### config.mk
export PLATFORM = asap7
export DESIGN_NAME = izhikevich
export DESIGN_NICKNAME = d
export VERILOG_FILES = /design/src/rtl/izhikevich_pkg.sv /design/src/rtl/izh_fxmul.sv /design/src/rtl/izhikevich.sv
export SDC_FILE = /design/constraint.sdc
export NUM_CORES = 2
export LEC_CHECK = 0
export BUFFER_PORTS_ARGS = -buffer_cell BUFx4_ASAP7_75t_R
export CORE_UTILIZATION = 59
export CORNER = BC
export DETAILED_ROUTE_END_ITERATION = 7
export GPL_TIMING_DRIVEN = 0
export PLACE_DENSITY = 0.84
export REMOVE_ABC_BUFFERS = 1
export SLEW_MARGIN = 20
export SYNTH_ARGS = -nofsm -noshare
export SYNTH_HDL_FRONTEND = slang
export SYNTH_SLANG_ARGS = --single-unit
### constraint.sdc
# times in ps, capacitances in fF
create_clock -name clk -period 2490 [get_ports clk]
set_clock_uncertainty 10 [all_clocks]
set_input_delay 373.5 -clock clk [delete_from_list [all_inputs] [get_ports clk]]
set_output_delay 373.5 -clock clk [all_outputs]
set_load 3 [all_outputs]
### src/rtl/izhikevich_pkg.sv
// izhikevich_pkg: widths, neuron constants and the W-bit fit (wrap, or clamp when IZH_SATURATE_EN is defined)
package izhikevich_pkg;
   localparam int W    = 17;
   localparam int FRAC = 8;
   localparam int WD   = 2 * W + 8;
   localparam logic signed [W-1:0] K04      = 17'sd10;
   localparam logic signed [W-1:0] K5       = 17'sd1280;
   localparam logic signed [W-1:0] K140     = 17'sd35840;
   localparam logic signed [W-1:0] V_THRESH = 17'sd7680;
   localparam logic signed [WD-1:0] FIT_MAX = WD'((2 ** (W - 1)) - 1);
   localparam logic signed [WD-1:0] FIT_MIN = -FIT_MAX - 1;
   function automatic logic [W-1:0] fit(input logic signed [WD-1:0] x);
`ifdef IZH_SATURATE_EN
      return x > FIT_MAX ? {1'b0, {(W-1){1'b1}}} :
             x < FIT_MIN ? {1'b1, {(W-1){1'b0}}} : x[W-1:0];
`else
      return x[W-1:0];
`endif
   endfunction
endpackage

### src/rtl/izh_fxmul.sv
// izh_fxmul: signed fixed-point multiply, full product rescaled by arithmetic shift (floor)
module izh_fxmul
   import izhikevich_pkg::*;
#(
   parameter int AW = W,
   parameter int BW = W,
   parameter int OW = WD
) (
   input  logic signed [AW-1:0] a_i,
   input  logic signed [BW-1:0] b_i,
   output logic signed [OW-1:0] p_o
);
   logic signed [AW+BW-1:0] prod;
   assign prod = a_i * b_i;
   assign p_o  = OW'(prod >>> FRAC);
endmodule

### src/rtl/izhikevich.sv
// izhikevich: one Euler step of the Izhikevich neuron, registered outputs (IZH_SATURATE_EN selects clamping fit)
module izhikevich
   import izhikevich_pkg::*;
(
   input  logic                clk,
   input  logic                rst_n,
   input  logic signed [W-1:0] a,
   input  logic signed [W-1:0] b,
   input  logic signed [W-1:0] c,
   input  logic signed [W-1:0] d,
   input  logic signed [W-1:0] v,
   input  logic signed [W-1:0] u,
   input  logic signed [W-1:0] i,
   output logic signed [W-1:0] v_prime,
   output logic signed [W-1:0] u_prime,
   output logic                fired
);
   logic signed [WD-1:0] vv, kvv, bv, diff, adiff, v5, vn, un;
   logic [W-1:0] v_prime_d, v_prime_q, u_prime_d, u_prime_q;
   logic         fired_d, fired_q;

   izh_fxmul #(.AW(W), .BW(W),  .OW(WD)) u_vv  (.a_i(v),   .b_i(v),    .p_o(vv));
   izh_fxmul #(.AW(W), .BW(WD), .OW(WD)) u_kvv (.a_i(K04), .b_i(vv),   .p_o(kvv));
   izh_fxmul #(.AW(W), .BW(W),  .OW(WD)) u_bv  (.a_i(b),   .b_i(v),    .p_o(bv));
   izh_fxmul #(.AW(W), .BW(WD), .OW(WD)) u_adu (.a_i(a),   .b_i(diff), .p_o(adiff));

   assign diff = bv - WD'(u);
   assign v5   = (WD'(K5) * WD'(v)) >>> FRAC;
   assign vn   = WD'(v) + kvv + v5 + WD'(K140) - WD'(u) + WD'(i);
   assign un   = WD'(u) + adiff;

   // spike decision on the unsaturated v_n, then select reset or integrated state
   always_comb begin
      fired_d   = vn >= WD'(V_THRESH);
      v_prime_d = fired_d ? c : fit(vn);
      u_prime_d = fired_d ? fit(un + WD'(d)) : fit(un);
   end

   // output register, cleared asynchronously
   always_ff @(posedge clk or negedge rst_n) begin
      if (!rst_n) begin
         v_prime_q <= '0;
         u_prime_q <= '0;
         fired_q   <= 1'b0;
      end else begin
         v_prime_q <= v_prime_d;
         u_prime_q <= u_prime_d;
         fired_q   <= fired_d;
      end
   end

   assign v_prime = v_prime_q;
   assign u_prime = u_prime_q;
   assign fired   = fired_q;
endmodule

==> impl_results.md <==
* Asr flop ratio synth at 1.00
* Startpoint types: primary input
* Sink Count at 35
* # Max-Cap Violations at 0
* First-pass iteration count of the detailed router at 6
* Status: finished, final reports clean
* Kind of critical path: primary input to flip-flop
* Die area at 1130 sq um
* Total track usage at 0.133
* Yosys warns at 1
* Mean Syn Cell Area at 0.111 sq um
* CP Max Fanout at 41
* Fmax at 0.425 GHz
* Cells after Synth at 5308
* Placer congestion estimate at 0.609
* HPWL Detailed at 10.3 mm
* Post_cts resized at 0
* Final min period at 2354 ps
* Post-route DRC violation count at 0
* CTS clk-pin slew, worst paths at 12 ps
* Main synth FF type: DFFASRHQNx1
* Num CTS Buffers at 5
* Final count of pins violating max slew at 0
* Proportion of layout cells with a drive suffix above 1 at 0.424
* Grt total ovfl at 0
* Die Wd at 33.6 microns
* Row Count at 116
* CP arrival at 2366 ps
* DR vias at 41756
* Io pins at 156
* #FFs+latches synth at 35
* Number of DRC markers in iteration 0 at 951
* Hold Violations, Final at 0
* Slowest cell on the critical path: FAx1
* Tcrit/Tclk final at 0.945
* Vias in the first global route at 40942
* Largest net degree at the start of global routing at 59
* Worst setup EP type: flip-flop
* H-tree levels at 2
* Port buffer count at 155
* Longest Clk Path Bufs at 2
* CTS root buffer: BUFx8
* Max-slew headroom at 0.401
* Core Area at 988 sq um
* CTS tree: done
* Hold WC Path Type: primary input to async pin
* Post-DRT Antenna Nets at 0
* Cell area after synthesis at 589 sq um
* DIE HEIGHT at 33.6 microns
* Initial Util at 0.597
* DRT Wirelength at 12.3 mm
* CTS Hold Bufs at 0
* Final-stage net count at 6076
* Synth unique cells at 55
* RSZ-0062 raised after global routing: false
* Largest area contributor in the netlist: FAx1
* Seq/Total Area, Yosys at 0.0225
* Crit-path most repeated cell: XNOR2x2
* Vias per inst at 7.48
* Slew @ Worst Pin at 192 ps
* Synth top area cells: FAx1 23%, XNOR2x2 15%, AND2x2 11%, INVx1 8.6%, XOR2x2 4.4%
* Worst path max stage delay at 121 ps
* WP data required at 2502 ps
* Wire length of the first global-routing pass at 19.9 mm
* Core Util, Final at 0.608
* Diodes inserted at 0
* Wire length per cell at 2.21 microns
* Final setup fails at 0
* Synth top area share at 0.231
* P&R area growth vs syn at 1.88%
## layout by cell type (no fill, tap or decap), types with 11 or more instances in the layout
cell type    netlist  layout
INVx1           1154    1153
AND2x2           761     761
FAx1             667     667
XNOR2x2          563     563
NAND2x1          234     234
MAJx2            182     182
XOR2x2           163     163
AO21x1           162     162
NOR2x1           156     156
BUFx4              0     155
AND3x1           144     144
OA21x2           133     133
OR2x2            112     112
OR3x1             93      93
OA211x2           77      77
AOI21x1           54      54
OAI21x1           49      49
AND4x1            39      39
OR4x1             38      38
AO221x1           35      35
DFFASRHQNx1       35      35
TIEHIx1            1      35
AOI211x1          29      29
AO211x2           21      21
AO32x1            20      20
OA31x2            20      20
NOR3x1            19      19
AO22x1            14      14
NAND3x1           13      13
OR5x1             12      12
AOI22x1           11      11
OAI22x1           11      11
AOI221x1          11      11
## timing repair
item,in CTS,in global routing
setup endpoints to repair,0,1
setup buffers,0,2
hold endpoints to repair,0,0
## per-layer routing
| layer | vias up | GRT usage | routed length (microns) |
|---|---|---|---|
| M6 | 0 | 0 | 1 |
| M3 | 2806 | 0.307 | 6790 |
| M7 | - | 0 | 0 |
| M5 | 4 | 0.0267 | 425 |
| M2 | 23804 | 0.283 | 3580 |
| M1 | 14866 | - | - |
| M4 | 276 | 0.0242 | 1540 |
## cell families (layout without fill, tap and decap cells)
| logic type | count (synthesis) | after routing | share of synthesized area |
|---|---|---|---|
| xor gates and xnor gates | 730 | 730 | 0.199 |
| adders and majority gates | 849 | 849 | 0.272 |
| buffers and inverters | 1377 | 1323 | 0.114 |
| and+or+nand+nor | 1639 | 1639 | 0.251 |
| AOI/OAI and AO/OA | 677 | 677 | 0.142 |
| DFF | 35 | 35 | 0.0225 |
| other | 1 | 35 | 0.0000742 |
## cell type report
type | instances | area, sq um
clock buffer | 7 | 1.28
timing repair buffer | 161 | 16.3
tap | 291 | 8.49
fill | 4922 | 387
inverter | 1155 | 50.6
tie | 35 | 1.53
multi-input combinational | 3895 | 509
sequential | 35 | 13.3
## worst max-delay path, delay by kind of cell
kind            cells  cell delay (ps)
fa+ha+maj           9              529
simple gates       23              540
xor+xnor           13              323
buf+inv             5              166
compound gates     14              390
## worst max path at each step
| stage | startpoint | end | depth (start not counted) |
|---|---|---|---|
| 2_1_floorplan | v[5] | u_prime[16]$_DFF_PN0_ | 56 |
| 3_3_place_gp | v[5] | u_prime[16]$_DFF_PN0_ | 57 |
| 3_5_place_dp | v[5] | u_prime[16]$_DFF_PN0_ | 63 |
| 4_1_cts | v[5] | u_prime[16]$_DFF_PN0_ | 63 |
| 5_1_grt | v[0] | u_prime[16]$_DFF_PN0_ | 63 |
| 6_report | v[3] | u_prime[16]$_DFF_PN0_ | 64 |
## metrics by stage
step	TNS (ps)	area [sq um]	hold WS, ps	worst slack [ps]	std cells
detailed placement	0	599	374	40.9	5570
global placement	-25.7	598	374	-25.7	5566
floorplan	0	574	347	242	5120
finish	0	600	335	136	5579
global route	0	600	334	90.7	5579
CTS	0	600	336	74.2	5577
## registers in the layout (all words and copies together) (netlist names)
name     cells
v_prime     17
fired        1
u_prime     17
## synth_stat cells (133+ instances only)
| library cell | count |
|---|---|
| AND3x1 | 144 |
| FAx1 | 667 |
| XNOR2x2 | 563 |
| AND2x2 | 761 |
| AO21x1 | 162 |
| BUFx2 | 212 |
| INVx1 | 1154 |
| NOR2x1 | 156 |
| OA21x2 | 133 |
| MAJx2 | 182 |
| NAND2x1 | 234 |
| XOR2x2 | 163 |
Power is not shown: default switching activity piles up to over one toggle a cycle in this logic, so the estimate is an artifact.
